$ cat src/rtl/pipeline_hazard_ctrl_if.sv
// Interface between the pipeline datapath and the hazard controller.
// The controller uses the slave modport and the datapath uses the master modport.
interface pipeline_hazard_ctrl_if;
  logic [4:0]  rs1_id;
  logic [4:0]  rs2_id;
  logic        use_rs2_id;
  logic [4:0]  rd_ex;
  logic        memread_ex;
  logic        branch_taken_ex;
  logic        mc_start_ex;
  logic        mc_done;
  logic        pc_en;
  logic        if_id_en;
  logic        if_id_flush;
  logic        id_ex_en;
  logic        id_ex_bubble;
  logic        ex_mem_bubble;
  logic        busy;
  logic        mc_timeout;
  logic [31:0] stall_cycles;

  modport master (
    output rs1_id, rs2_id, use_rs2_id, rd_ex, memread_ex,
           branch_taken_ex, mc_start_ex, mc_done,
    input  pc_en, if_id_en, if_id_flush, id_ex_en, id_ex_bubble,
           ex_mem_bubble, busy, mc_timeout, stall_cycles
  );

  modport slave (
    input  rs1_id, rs2_id, use_rs2_id, rd_ex, memread_ex,
           branch_taken_ex, mc_start_ex, mc_done,
    output pc_en, if_id_en, if_id_flush, id_ex_en, id_ex_bubble,
           ex_mem_bubble, busy, mc_timeout, stall_cycles
  );
endinterface

$ cat src/rtl/pipeline_hazard_ctrl.sv
// Pipeline sequencing controller: load-use stalls, branch flushes, multi-cycle EX waits.
// Define HAZARD_PERF_CNT_EN to build the stall_cycles performance counter.
module pipeline_hazard_ctrl #(
  parameter int unsigned LOAD_LAT   = 1,
  parameter int unsigned MC_TIMEOUT = 64,
  parameter int unsigned CNT_W      = 10
) (
  input logic                  clk,
  input logic                  rst,
  pipeline_hazard_ctrl_if.slave bus
);

  typedef enum logic [1:0] {
    RUN     = 2'd0,
    LDSTALL = 2'd1,
    MCWAIT  = 2'd2
  } state_e;

  localparam logic [CNT_W-1:0] LD_INIT  = CNT_W'(LOAD_LAT - 1);
  localparam logic [CNT_W-1:0] MC_LIMIT = CNT_W'(MC_TIMEOUT);

  state_e           state_q, state_d;
  logic [CNT_W-1:0] cnt_q, cnt_d;
  logic             hz;
  logic             pc_en, if_id_en, if_id_flush, id_ex_en;
  logic             id_ex_bubble, ex_mem_bubble, mc_timeout;

  // x0 is hard-wired zero, so a load targeting it never creates a dependency.
  assign hz = bus.memread_ex && (bus.rd_ex != 5'd0) &&
              ((bus.rd_ex == bus.rs1_id) ||
               (bus.use_rs2_id && (bus.rd_ex == bus.rs2_id)));

  // NOTE: every output and next-state variable gets a default before any branch,
  // otherwise paths that skip an assignment would infer latches.
  always_comb begin
    state_d       = state_q;
    cnt_d         = cnt_q;
    pc_en         = 1'b1;
    if_id_en      = 1'b1;
    if_id_flush   = 1'b0;
    id_ex_en      = 1'b1;
    id_ex_bubble  = 1'b0;
    ex_mem_bubble = 1'b0;
    mc_timeout    = 1'b0;

    if (!rst) begin
      unique case (state_q)
        RUN: begin
          if (bus.branch_taken_ex) begin
            // The ID instruction is squashed, so any coincident load-use hazard is moot.
            if_id_flush  = 1'b1;
            id_ex_bubble = 1'b1;
          end else if (bus.mc_start_ex && !bus.mc_done) begin
            pc_en         = 1'b0;
            if_id_en      = 1'b0;
            id_ex_en      = 1'b0;
            ex_mem_bubble = 1'b1;
            state_d       = MCWAIT;
            cnt_d         = CNT_W'(1);
          end else if (hz) begin
            pc_en        = 1'b0;
            if_id_en     = 1'b0;
            id_ex_bubble = 1'b1;
            if (LOAD_LAT > 1) begin
              state_d = LDSTALL;
              cnt_d   = LD_INIT;
            end
          end
        end

        LDSTALL: begin
          pc_en        = 1'b0;
          if_id_en     = 1'b0;
          id_ex_bubble = 1'b1;
          if (cnt_q <= CNT_W'(1)) begin
            state_d = RUN;
            cnt_d   = '0;
          end else begin
            cnt_d = cnt_q - CNT_W'(1);
          end
        end

        MCWAIT: begin
          if (bus.mc_done) begin
            state_d = RUN;
            cnt_d   = '0;
          end else if (cnt_q >= MC_LIMIT) begin
            mc_timeout = 1'b1;
            state_d    = RUN;
            cnt_d      = '0;
          end else begin
            pc_en         = 1'b0;
            if_id_en      = 1'b0;
            id_ex_en      = 1'b0;
            ex_mem_bubble = 1'b1;
            cnt_d         = (cnt_q == '1) ? cnt_q : cnt_q + CNT_W'(1);
          end
        end

        default: begin
          state_d = RUN;
          cnt_d   = '0;
        end
      endcase
    end
  end

  // NOTE: sequential state uses non-blocking assignments so every flop samples
  // pre-edge values regardless of statement order.
  always_ff @(posedge clk) begin
    if (rst) begin
      state_q <= RUN;
      cnt_q   <= '0;
    end else begin
      state_q <= state_d;
      cnt_q   <= cnt_d;
    end
  end

  assign bus.pc_en         = pc_en;
  assign bus.if_id_en      = if_id_en;
  assign bus.if_id_flush   = if_id_flush;
  assign bus.id_ex_en      = id_ex_en;
  assign bus.id_ex_bubble  = id_ex_bubble;
  assign bus.ex_mem_bubble = ex_mem_bubble;
  assign bus.mc_timeout    = mc_timeout;
  assign bus.busy          = !rst && (state_q != RUN);

`ifdef HAZARD_PERF_CNT_EN
  logic [31:0] stall_cycles_q;

  always_ff @(posedge clk) begin
    if (rst) begin
      stall_cycles_q <= '0;
    end else if (!pc_en && (stall_cycles_q != '1)) begin
      stall_cycles_q <= stall_cycles_q + 32'd1;
    end
  end

  assign bus.stall_cycles = stall_cycles_q;
`else
  assign bus.stall_cycles = '0;
`endif

endmodule

$ cat src/flat_wrapper.sv
// flat-port wrapper written by rule: the top's interface ports become plain ports
module pipeline_hazard_ctrl_flat 
#(
  parameter int unsigned LOAD_LAT   = 1,
  parameter int unsigned MC_TIMEOUT = 64,
  parameter int unsigned CNT_W      = 10
)
  (clk, rst, bus_rs1_id, bus_rs2_id, bus_use_rs2_id, bus_rd_ex, bus_memread_ex, bus_branch_taken_ex, bus_mc_start_ex, bus_mc_done, bus_pc_en, bus_if_id_en, bus_if_id_flush, bus_id_ex_en, bus_id_ex_bubble, bus_ex_mem_bubble, bus_busy, bus_mc_timeout, bus_stall_cycles);
  pipeline_hazard_ctrl_if bus_i ();
  input logic clk;
  input logic rst;
  input wire logic [$bits(bus_i.rs1_id)-1:0] bus_rs1_id;
  input wire logic [$bits(bus_i.rs2_id)-1:0] bus_rs2_id;
  input wire logic [$bits(bus_i.use_rs2_id)-1:0] bus_use_rs2_id;
  input wire logic [$bits(bus_i.rd_ex)-1:0] bus_rd_ex;
  input wire logic [$bits(bus_i.memread_ex)-1:0] bus_memread_ex;
  input wire logic [$bits(bus_i.branch_taken_ex)-1:0] bus_branch_taken_ex;
  input wire logic [$bits(bus_i.mc_start_ex)-1:0] bus_mc_start_ex;
  input wire logic [$bits(bus_i.mc_done)-1:0] bus_mc_done;
  output wire logic [$bits(bus_i.pc_en)-1:0] bus_pc_en;
  output wire logic [$bits(bus_i.if_id_en)-1:0] bus_if_id_en;
  output wire logic [$bits(bus_i.if_id_flush)-1:0] bus_if_id_flush;
  output wire logic [$bits(bus_i.id_ex_en)-1:0] bus_id_ex_en;
  output wire logic [$bits(bus_i.id_ex_bubble)-1:0] bus_id_ex_bubble;
  output wire logic [$bits(bus_i.ex_mem_bubble)-1:0] bus_ex_mem_bubble;
  output wire logic [$bits(bus_i.busy)-1:0] bus_busy;
  output wire logic [$bits(bus_i.mc_timeout)-1:0] bus_mc_timeout;
  output wire logic [$bits(bus_i.stall_cycles)-1:0] bus_stall_cycles;
  assign bus_i.rs1_id = bus_rs1_id;
  assign bus_i.rs2_id = bus_rs2_id;
  assign bus_i.use_rs2_id = bus_use_rs2_id;
  assign bus_i.rd_ex = bus_rd_ex;
  assign bus_i.memread_ex = bus_memread_ex;
  assign bus_i.branch_taken_ex = bus_branch_taken_ex;
  assign bus_i.mc_start_ex = bus_mc_start_ex;
  assign bus_i.mc_done = bus_mc_done;
  assign bus_pc_en = bus_i.pc_en;
  assign bus_if_id_en = bus_i.if_id_en;
  assign bus_if_id_flush = bus_i.if_id_flush;
  assign bus_id_ex_en = bus_i.id_ex_en;
  assign bus_id_ex_bubble = bus_i.id_ex_bubble;
  assign bus_ex_mem_bubble = bus_i.ex_mem_bubble;
  assign bus_busy = bus_i.busy;
  assign bus_mc_timeout = bus_i.mc_timeout;
  assign bus_stall_cycles = bus_i.stall_cycles;
  pipeline_hazard_ctrl #(.LOAD_LAT(LOAD_LAT), .MC_TIMEOUT(MC_TIMEOUT), .CNT_W(CNT_W)) u_core (.clk(clk), .rst(rst), .bus(bus_i));
endmodule
$ cat config.mk
export PLATFORM = asap7
export DESIGN_NAME = pipeline_hazard_ctrl_flat
export DESIGN_NICKNAME = d
export VERILOG_FILES = /design/src/rtl/pipeline_hazard_ctrl_if.sv /design/src/rtl/pipeline_hazard_ctrl.sv /design/src/flat_wrapper.sv
export SDC_FILE = /design/constraint.sdc
export NUM_CORES = 1
export LEC_CHECK = 0
export ABC_CLOCK_PERIOD_IN_PS = 275
export BUFFER_PORTS_ARGS = -buffer_cell BUFx2_ASAP7_75t_R
export CAP_MARGIN = 10
export CORE_MARGIN = 0.5
export CORE_UTILIZATION = 45
export CORNER = TC
export CTS_BUF_LIST = BUFx8_ASAP7_75t_R
export CTS_CLUSTER_SIZE = 30
export DETAILED_ROUTE_END_ITERATION = 8
export PLACE_DENSITY = 0.83
export SYNTH_ARGS = -nofsm -noshare
export SYNTH_HDL_FRONTEND = slang
export SYNTH_SLANG_ARGS = --single-unit
export TNS_END_PERCENT = 5
$ cat constraint.sdc
# times in ps, capacitances in fF
create_clock -name clk -period 275 [get_ports clk]
set_input_delay 27.5 -clock clk [delete_from_list [all_inputs] [get_ports clk]]
set_output_delay 27.5 -clock clk [all_outputs]
set_load 1 [all_outputs]
==> impl_metrics.toml, run 1 <==
[floorplanning]
die_h_um = 6.20
pin_count = 62
design.core.area_um2 = 26.3
num_rows = 19
fp.dieW_um = 6.20
start_util_pct = 46.2
die_area_um2 = 38.4

[sta]
fin_tns_setup_ps = 0
max-slew-margin-rel_pct = 76.8
whs_ps = 16.9
clock.fmax_mhz = 3980
fin_crit_sh_pct = 91.4
tightest_slew_ps = 74.3
drv_slew = 0
finalSetupViolations = 0
period_minus_slack_ps = 251
finalHoldViolations = 0
rsz0062_at_grt = "false"
skew_ps = 0.760

[clock_tree]
cts_resized = 0
cts_tree = "built"
path_clk_slew_ps = 10
clockBufferDepth = 2
cts_made_buffers = 3
clock_latency_ps = 42
cts_root_buf = "BUFx8"
cts_htree_levels = 1
cts_setup_buffers = 0
hold_buffers = 0
clkSinkCount = 8

[route]
drt_first_pass_iters = 2
vias = 974
drcViolationCount = 0
wl_um = 204
wl_per_cell_um = 1.09
ant_nets = 0
drt_iter0_drc = 9
avgViaCountPerCell = 5.21

[place]
dp_hpwl_um = 182
port_buffers = 29
place_congestion = 0.515
dp.cells = 184

[logic_synthesis]
yosysUniqueCellTypes = 24
netlist_top_cells_area = "BUFx2, DFFHQNx1, XNOR2x2"
yosys.area.top_type = "BUFx2"
synthCells = 121
netlist.area_leader.share_pct = 19.8
syn_area_um2 = 12.2
ys_ff_latch = 8
syn_avg_cell_area_um2 = 0.100
synth_seq_area_share_pct = 19.2
yosys_warnings = 1

[grt]
grt_pass1_wl_um = 347
grt_use_total_pct = 7.38
grt_pass1_vias = 926
grt-ovfl-total = 0
grt_max_degree = 11

[worst_setup_path]
critPathMaxFanout = 9
startpoint_type = "flip-flop"
cp.arrival_ps = 224
crit_end = "bus_id_ex_en"
required_ps = 248
critPathKind = "flip-flop to output port"
critPathLaunch = "u_core.state_q[1]$_SDFFE_PP0P_"
r2r_slack_ps = 49
r2r_cells = 5
r2r_end = "u_core.cnt_q[1]$_SDFFE_PP0P_"
r2r_start = "u_core.state_q[1]$_SDFFE_PP0P_"
end_kind = "output port"

[final_layout]
nets = 173
multi_input_area_um2 = 6.39
nFillCells = 154
drive_above_1_share_pct = 32.2
syn_to_final_growth_pct = 21.2
fin_cells = 187
postLayoutCoreUtil_pct = 56.0
insertedDiodeCount = 0
ff_latch_area_um2 = 2.33

[pwr]
ir_worst_vdd_mv = 4.36
p_leak_nw = 11.4
p_per_area_nw_per_um2 = 7780
power.total_mw = 0.115

[outcome]
status = "finished clean"

[job]
max_cap_viol_count = 0

[min_path]
min_path_type = "input port to flip-flop"
[where the power goes]
part / switching (mW) / internal [mW] / leakage [nW]
Sequential: 0.000857 / 0.0357 / 1.76
Clock: 0.0131 / 0.0368 / 0.716
Combinational: 0.0143 / 0.0140 / 8.93
[placed cells by master, fill, tap and decap left out, types with 2 or more instances in the layout]
master    instances
BUFx8             3
INVx1            18
OAI21x1           3
AND3x1            5
AOI21x1           6
DFFHQNx1          8
XNOR2x2           7
NAND2x1           4
BUFx2            29
OA21x2            2
TIELOx1          32
OR4x1             4
AND5x1            2
AO21x1            9
OR3x1             6
[through the flow]
stage,instance area (um^2),setup WS (ps)
2_1_floorplan,13.5,49.0
3_3_place_gp,14.2,51.7
3_5_place_dp,14.2,49.2
4_1_cts,14.7,11.9
5_1_grt,14.7,13.9
6_report,14.7,23.8
[routing by layer]
metal / GRT usage [%] / routed length (um) / vias to the layer above
M3: 13.6 / 91 / 91
M7: 0 / 0 / -
M1: - / - / 388
M2: 15.3 / 69 / 463
M4: 3.75 / 28 / 32
M5: 3.98 / 15 / 0
M6: 0 / 0 / 0
[cell families (layout without fill, tap and decap cells)]
family	count (synthesis)	after routing	share of synthesized area [%]
and+or+nand+nor	29	29	23.4
DFF	8	8	19.2
buffers and inverters	54	51	28.4
xor gates and xnor gates	7	7	9.23
other	1	32	0.360
AOI/OAI and AO/OA	22	22	19.4
[worst max-delay path, stage by stage (launching register included)]
cell and delay (ps):
DFFHQNx1 77, NAND2x2 41, AND3x1 34, INVx1 9, BUFx2 19
[how the worst min path moves through the flow]
stage          startpoint                            to  slack, ps  cells past startpoint
2_1_floorplan         rst  u_core.cnt_q[3]$_SDFFE_PP0P_         51                      2
3_3_place_gp          rst  u_core.cnt_q[4]$_SDFFE_PP0P_         62                      2
3_5_place_dp          rst  u_core.cnt_q[2]$_SDFFE_PP0P_         62                      2
4_1_cts               rst  u_core.cnt_q[2]$_SDFFE_PP0P_         17                      2
5_1_grt               rst  u_core.cnt_q[2]$_SDFFE_PP0P_         18                      2
6_report              rst  u_core.cnt_q[2]$_SDFFE_PP0P_         17                      2
[sequential cells by signal, summed over array words and instances, names as in the netlist]
signal / cells
u_core.state_q: 1
u_core.cnt_q: 7
[final cells by class]
| type | instances | area share, % |
|---|---|---|
| repair buffers | 30 | 14.9 |
| clock buffers | 3 | 3.56 |
| multi-input cells | 58 | 43.3 |
| well taps | 38 | 7.52 |
| flip-flops and latches | 8 | 15.8 |
| inverters | 18 | 5.34 |
| tie cells | 32 | 9.50 |
[synthesized netlist by cell type]
master / number
OR4x1: 4
AND3x1: 5
AO21x1: 9
AND4x1: 1
NAND2x1: 5
OA222x2: 1
XNOR2x2: 7
INVx1: 18
OR2x2: 1
AND2x2: 1
OR5x1: 1
BUFx2: 33
OA21x2: 2
DFFHQNx1: 8
OR3x1: 6
NOR2x2: 1
OR2x6: 1
OAI21x1: 3
AND5x1: 2
TIELOx1: 1
AOI22x1: 1
BUFx3: 3
NOR2x1: 1
AOI21x1: 6
Power figures use the tool's default switching activity.
==> run 2: changes to the inputs <==
--- a/config.mk
+++ b/config.mk
@@ -8,13 +8,15 @@
 export ABC_CLOCK_PERIOD_IN_PS = 275
 export BUFFER_PORTS_ARGS = -buffer_cell BUFx2_ASAP7_75t_R
 export CAP_MARGIN = 10
+export CELL_PAD_IN_SITES_DETAIL_PLACEMENT = 0
+export CELL_PAD_IN_SITES_GLOBAL_PLACEMENT = 1
 export CORE_MARGIN = 0.5
-export CORE_UTILIZATION = 45
+export CORE_UTILIZATION = 31
 export CORNER = TC
 export CTS_BUF_LIST = BUFx8_ASAP7_75t_R
 export CTS_CLUSTER_SIZE = 30
 export DETAILED_ROUTE_END_ITERATION = 8
-export PLACE_DENSITY = 0.83
+export PLACE_DENSITY_LB_ADDON = 0.1
 export SYNTH_ARGS = -nofsm -noshare
 export SYNTH_HDL_FRONTEND = slang
 export SYNTH_SLANG_ARGS = --single-unit
==> run 2 against run 1 <==
Final area up 1.8%. Clock skew up 0.094 ps. First-iteration DRC count rose to 4.2 times the previous value. Sequential share of layout area down 0.28 points. Critical endpoint unchanged. Largest power group unchanged. Highest routed layer unchanged.
==> impl_metrics.toml, run 2 (synthesis gave the netlist of run 1 again) <==
[final_layout]
nFillCells = 238
drive_above_1_share_pct = 32.0
syn_to_final_growth_pct = 23.4
largest_reg_flops = 7
reg_top3 = "u_core.cnt_q: 7 flops, u_core.state_q: 1 flops"
final_common_cell = "TIELOx1"
insertedDiodeCount = 0
mostFrequentLayoutCells = "TIELOx1, BUFx2, INVx1, AO21x1, DFFHQNx1"
nets = 174
top_register = "u_core.cnt_q"
fin_cells = 196

[worst_setup_path]
cp.depth = 4
critPathLaunch = "u_core.state_q[1]$_SDFFE_PP0P_"
critPathTopFamily = "simple AND/OR/NAND/NOR gates"
crit_slowest_cell = "DFFHQNx1"
r2r_end = "u_core.cnt_q[6]$_SDFFE_PP0P_"
required_ps = 248
critPathMaxFanout = 9
end_kind = "output port"
r2r_slack_ps = 55
cp.arrival_ps = 238
path_cells = "NAND2x1 > AND3x1 > INVx1 > BUFx2"
critPathMaxStageDelay_ps = 75
crit_end = "bus_id_ex_en"
r2r_start = "u_core.cnt_q[1]$_SDFFE_PP0P_"
r2r_cells = 5
startpoint_type = "flip-flop"
critPathKind = "flip-flop to output port"
crit_buf_inv = 2

[sta]
clock.fmax_mhz = 3770
skew_ps = 0.855
max-slew-margin-rel_pct = 77.4
fin_tns_setup_ps = 0
rsz0062_at_grt = "false"
finalSetupViolations = 0
period_minus_slack_ps = 265
fin_crit_sh_pct = 96.5
drv_slew = 0
tightest_slew_ps = 72.2
finalHoldViolations = 0

[clock_tree]
cts_setup_buffers = 0
cts_resized = 0
path_clk_slew_ps = 10
clockBufferDepth = 2
hold_buffers = 0
cts_htree_levels = 1
cts_root_buf = "BUFx8"
clkSinkCount = 8
cts_made_buffers = 3
cts_tree = "built"
clock_latency_ps = 42

[grt]
grt_pass1_vias = 903
grt_use_total_pct = 5.47
grt_pass1_wl_um = 357
grt_use_m4_pct = 1.31
m3_usage_pct = 10.7
grt-ovfl-total = 0
grt_max_degree = 10
grt.busiest_layer = "M3"
use_m2_pct = 10.5

[pwr]
comb_power_share_pct = 24.7
ir_worst_vdd_mv = 2.25
swShare_pct = 24.8
p_clk_share_pct = 43.6
power_frac_seq_pct = 31.6
p_per_area_nw_per_um2 = 7680
power.switching_mw = 0.0286
p_int_mw = 0.0867
p_leak_nw = 11.4

[floorplanning]
pin_count = 62
die_h_um = 7.26
design.core.area_um2 = 38.6
start_util_pct = 31.5
fp.dieW_um = 7.26
num_rows = 23
die_area_um2 = 52.7

[place]
dp.cells = 193
port_buffers = 29
place_congestion = 0.487
dp_hpwl_um = 199

[route]
ant_nets = 0
wl_per_cell_um = 1.15
avgViaCountPerCell = 4.82
wl_m3_um = 108
wl_m2_um = 81
drt_iter0_drc = 38
drcViolationCount = 0
drt_first_pass_iters = 3
wl_um = 226
vias = 944
wl_m4_um = 13

[min_path]
worstHoldStart = "rst"
min_path_type = "input port to flip-flop"

[outcome]
status = "finished clean"

[job]
max_cap_viol_count = 0
## run 2: worst min-delay path by stage
stage / end / slack [ps] / cells past startpoint
finish: u_core.state_q[1]$_SDFFE_PP0P_ / 23 / 3
global route: u_core.state_q[1]$_SDFFE_PP0P_ / 26 / 3
CTS: u_core.state_q[1]$_SDFFE_PP0P_ / 24 / 3
detailed placement: u_core.state_q[1]$_SDFFE_PP0P_ / 68 / 3
global placement: u_core.state_q[1]$_SDFFE_PP0P_ / 71 / 3
floorplan: u_core.cnt_q[3]$_SDFFE_PP0P_ / 51 / 2
## run 2: worst register-to-register path: stages, from the launching register on
cell	delay [ps]
DFFHQNx1	64
OR3x1	44
OR2x6	32
OR4x1	38
OA21x2	21
NOR2x2	10
## run 2: area by class of cell
type	count	area [um^2]	area share, %
clock buffers	3	0.525	3.50
flip-flops and latches	8	2.33	15.5
multi-input cells	58	6.33	42.2
inverters	18	0.787	5.25
tie cells	32	1.40	9.33
well taps	46	1.34	8.94
repair buffers	31	2.29	15.3
## run 2: stage by stage
stage	cell area, um^2	utilization, %	setup WS (ps)	hold WS [ps]	power [mW]
floorplan	13.5	-	49.0	50.8	0.0635
global placement	14.5	37.5	49.8	70.6	0.0657
detailed placement	14.5	37.5	48.8	68.4	0.0657
CTS	15.0	38.9	8.02	24.2	0.116
global route	15.0	38.9	0.0294	26.5	0.119
finish	15.0	38.9	9.76	23.5	0.115
## run 2: per-layer routing
layer  part of all wire, %  vias to the layer above
M1                       -                      390
M2                      36                      452
M3                      48                       65
M4                     5.8                       37
M5                     9.7                        0
M6                       0                        0
M7                       0                        -
## run 2: power by group through the flow
stage          clock network (mW)  registers [mW]  logic, mW
2_1_floorplan                   0          0.0371     0.0264
3_3_place_gp                    0          0.0372     0.0285
3_5_place_dp                    0          0.0373     0.0285
4_1_cts                    0.0511          0.0365     0.0285
5_1_grt                    0.0524          0.0365     0.0301
6_report                   0.0503          0.0365     0.0285
==> run 3: changes to the inputs <==
--- a/config.mk
+++ b/config.mk
@@ -7,14 +7,13 @@
 export LEC_CHECK = 0
 export ABC_CLOCK_PERIOD_IN_PS = 275
 export BUFFER_PORTS_ARGS = -buffer_cell BUFx2_ASAP7_75t_R
-export CAP_MARGIN = 10
 export CELL_PAD_IN_SITES_DETAIL_PLACEMENT = 0
 export CELL_PAD_IN_SITES_GLOBAL_PLACEMENT = 1
 export CORE_MARGIN = 0.5
-export CORE_UTILIZATION = 31
+export CORE_UTILIZATION = 30
 export CORNER = TC
-export CTS_BUF_LIST = BUFx8_ASAP7_75t_R
-export CTS_CLUSTER_SIZE = 30
+export CTS_BUF_LIST = BUFx16f_ASAP7_75t_R
+export CTS_CLUSTER_SIZE = 40
 export DETAILED_ROUTE_END_ITERATION = 8
 export PLACE_DENSITY_LB_ADDON = 0.1
 export SYNTH_ARGS = -nofsm -noshare
==> run 3 against run 2 <==
Clock skew grew 0.076 ps. First-iteration DRC count is 63% lower. Hold slack improved by 6.1 ps. Sequential cell count stayed put. Clock-buffer cell count unchanged. Final area up 2.9%. Largest power group unchanged. Highest routed layer unchanged.
==> impl_metrics.toml, run 3 (synthesis gave the netlist of run 1 again) <==
[outcome]
status = "finished clean"

[clock_tree]
path_clk_slew_ps = 7
cts_htree_levels = 1
cts_made_buffers = 3
clock_latency_ps = 34
clkSinkCount = 8
clockBufferDepth = 2
cts_resized = 0
cts_tree = "built"
cts_root_buf = "BUFx16f"
hold_buffers = 0
cts_setup_buffers = 0

[sta]
period_minus_slack_ps = 259
max-slew-margin-rel_pct = 77.4
rsz0062_at_grt = "false"
clock.fmax_mhz = 3860
skew_ps = 0.930
finalSetupViolations = 0
fin_crit_sh_pct = 94.2
finalHoldViolations = 0
tightest_slew_ps = 72.2
drv_slew = 0
fin_tns_setup_ps = 0

[worst_setup_path]
required_ps = 248
r2r_slack_ps = 52
cp.arrival_ps = 232
end_kind = "output port"
path_cells = "NAND2x1 > AND3x1 > INVx1 > BUFx2"
startpoint_type = "flip-flop"
crit_buf_inv = 2
crit_slowest_cell = "DFFHQNx1"
critPathTopFamily = "simple AND/OR/NAND/NOR gates"
critPathKind = "flip-flop to output port"
critPathMaxFanout = 9
critPathMaxStageDelay_ps = 74

[final_layout]
postLayoutCoreUtil_pct = 39.4
nFillCells = 234
nets = 174
syn_to_final_growth_pct = 27.0
top_register = "u_core.cnt_q"
drive_above_1_share_pct = 32.0
mostFrequentLayoutCells = "TIELOx1, BUFx2, INVx1, AO21x1, DFFHQNx1"
final_common_cell = "TIELOx1"
largest_reg_flops = 7
insertedDiodeCount = 0
reg_top3 = "u_core.cnt_q: 7 flops, u_core.state_q: 1 flops"

[grt]
grt_use_total_pct = 5.49
m3_usage_pct = 11.0
grt_max_degree = 10
grt_use_m4_pct = 1.30
grt.busiest_layer = "M3"
use_m2_pct = 10.3
grt-ovfl-total = 0
grt_pass1_wl_um = 360
grt_pass1_vias = 976

[floorplanning]
design.core.area_um2 = 39.2
die_area_um2 = 54.3
pin_count = 62
start_util_pct = 31.0
num_rows = 23
fp.dieW_um = 7.37
die_h_um = 7.37

[place]
port_buffers = 29
dp_hpwl_um = 193
place_congestion = 0.478

[route]
drt_iter0_drc = 14
ant_nets = 0
vias = 949
wl_um = 221
drt_first_pass_iters = 2
avgViaCountPerCell = 4.84
drcViolationCount = 0
wl_per_cell_um = 1.13

[pwr]
p_per_area_nw_per_um2 = 10300
ir_worst_vdd_mv = 3.13
p_leak_nw = 12.3

[job]
max_cap_viol_count = 0

[min_path]
min_path_type = "input port to flip-flop"
-- run 3: cell types whose count changed in the layout (fill, tap and decap cells not counted) --
cell / change
BUFx8: -3
BUFx16f: +3
-- run 3: power by group --
| group | internal [mW] | switching [mW] |
|---|---|---|
| Clock | 0.0751 | 0.0180 |
| Sequential | 0.0359 | 0.000773 |
| Combinational | 0.0142 | 0.0144 |
-- run 3: worst paths after layout --
path	endpoint	depth (start not counted)	start
max reg2reg	u_core.cnt_q[6]$_SDFFE_PP0P_	5	u_core.cnt_q[1]$_SDFFE_PP0P_
min	u_core.state_q[1]$_SDFFE_PP0P_	3	rst
max	bus_id_ex_en	4	u_core.state_q[1]$_SDFFE_PP0P_
min reg2reg	u_core.cnt_q[2]$_SDFFE_PP0P_	2	u_core.cnt_q[2]$_SDFFE_PP0P_
-- run 3: tightest hold or removal path, stage by stage --
cell    delay (ps)
BUFx2           15
INVx1           14
AND3x1          19
-- run 3: per-stage QoR --
| step | power (mW) | std cells | setup WS (ps) | hold slack (ps) | area [um^2] |
|---|---|---|---|---|---|
| final | 0.158 | 196 | 16.0 | 29.6 | 15.4 |
| after global placement | 0.0656 | 193 | 48.6 | 67.0 | 14.5 |
| after detailed placement | 0.0656 | 193 | 48.7 | 66.6 | 14.5 |
| after global routing | 0.162 | 196 | 9.17 | 32.5 | 15.4 |
| after CTS | 0.159 | 196 | 16.1 | 30.1 | 15.4 |
| after floorplan | 0.0635 | 152 | 49.0 | 50.8 | 13.5 |
-- run 3: metal layers --
layer / part of all wire, % / routed length (um)
M5: 11 / 25
M4: 6.3 / 14
M3: 47 / 103
M2: 35 / 78
M7: 0 / 0
M6: 0 / 0
-- run 3: layout make-up --
type / instances / area, um^2 / area share (%)
multi-input cells: 58 / 6.33 / 41.0
flip-flops and latches: 8 / 2.33 / 15.1
repair buffers: 31 / 2.29 / 14.8
tie cells: 32 / 1.40 / 9.07
well taps: 46 / 1.34 / 8.69
clock buffers: 3 / 0.962 / 6.23
inverters: 18 / 0.787 / 5.10
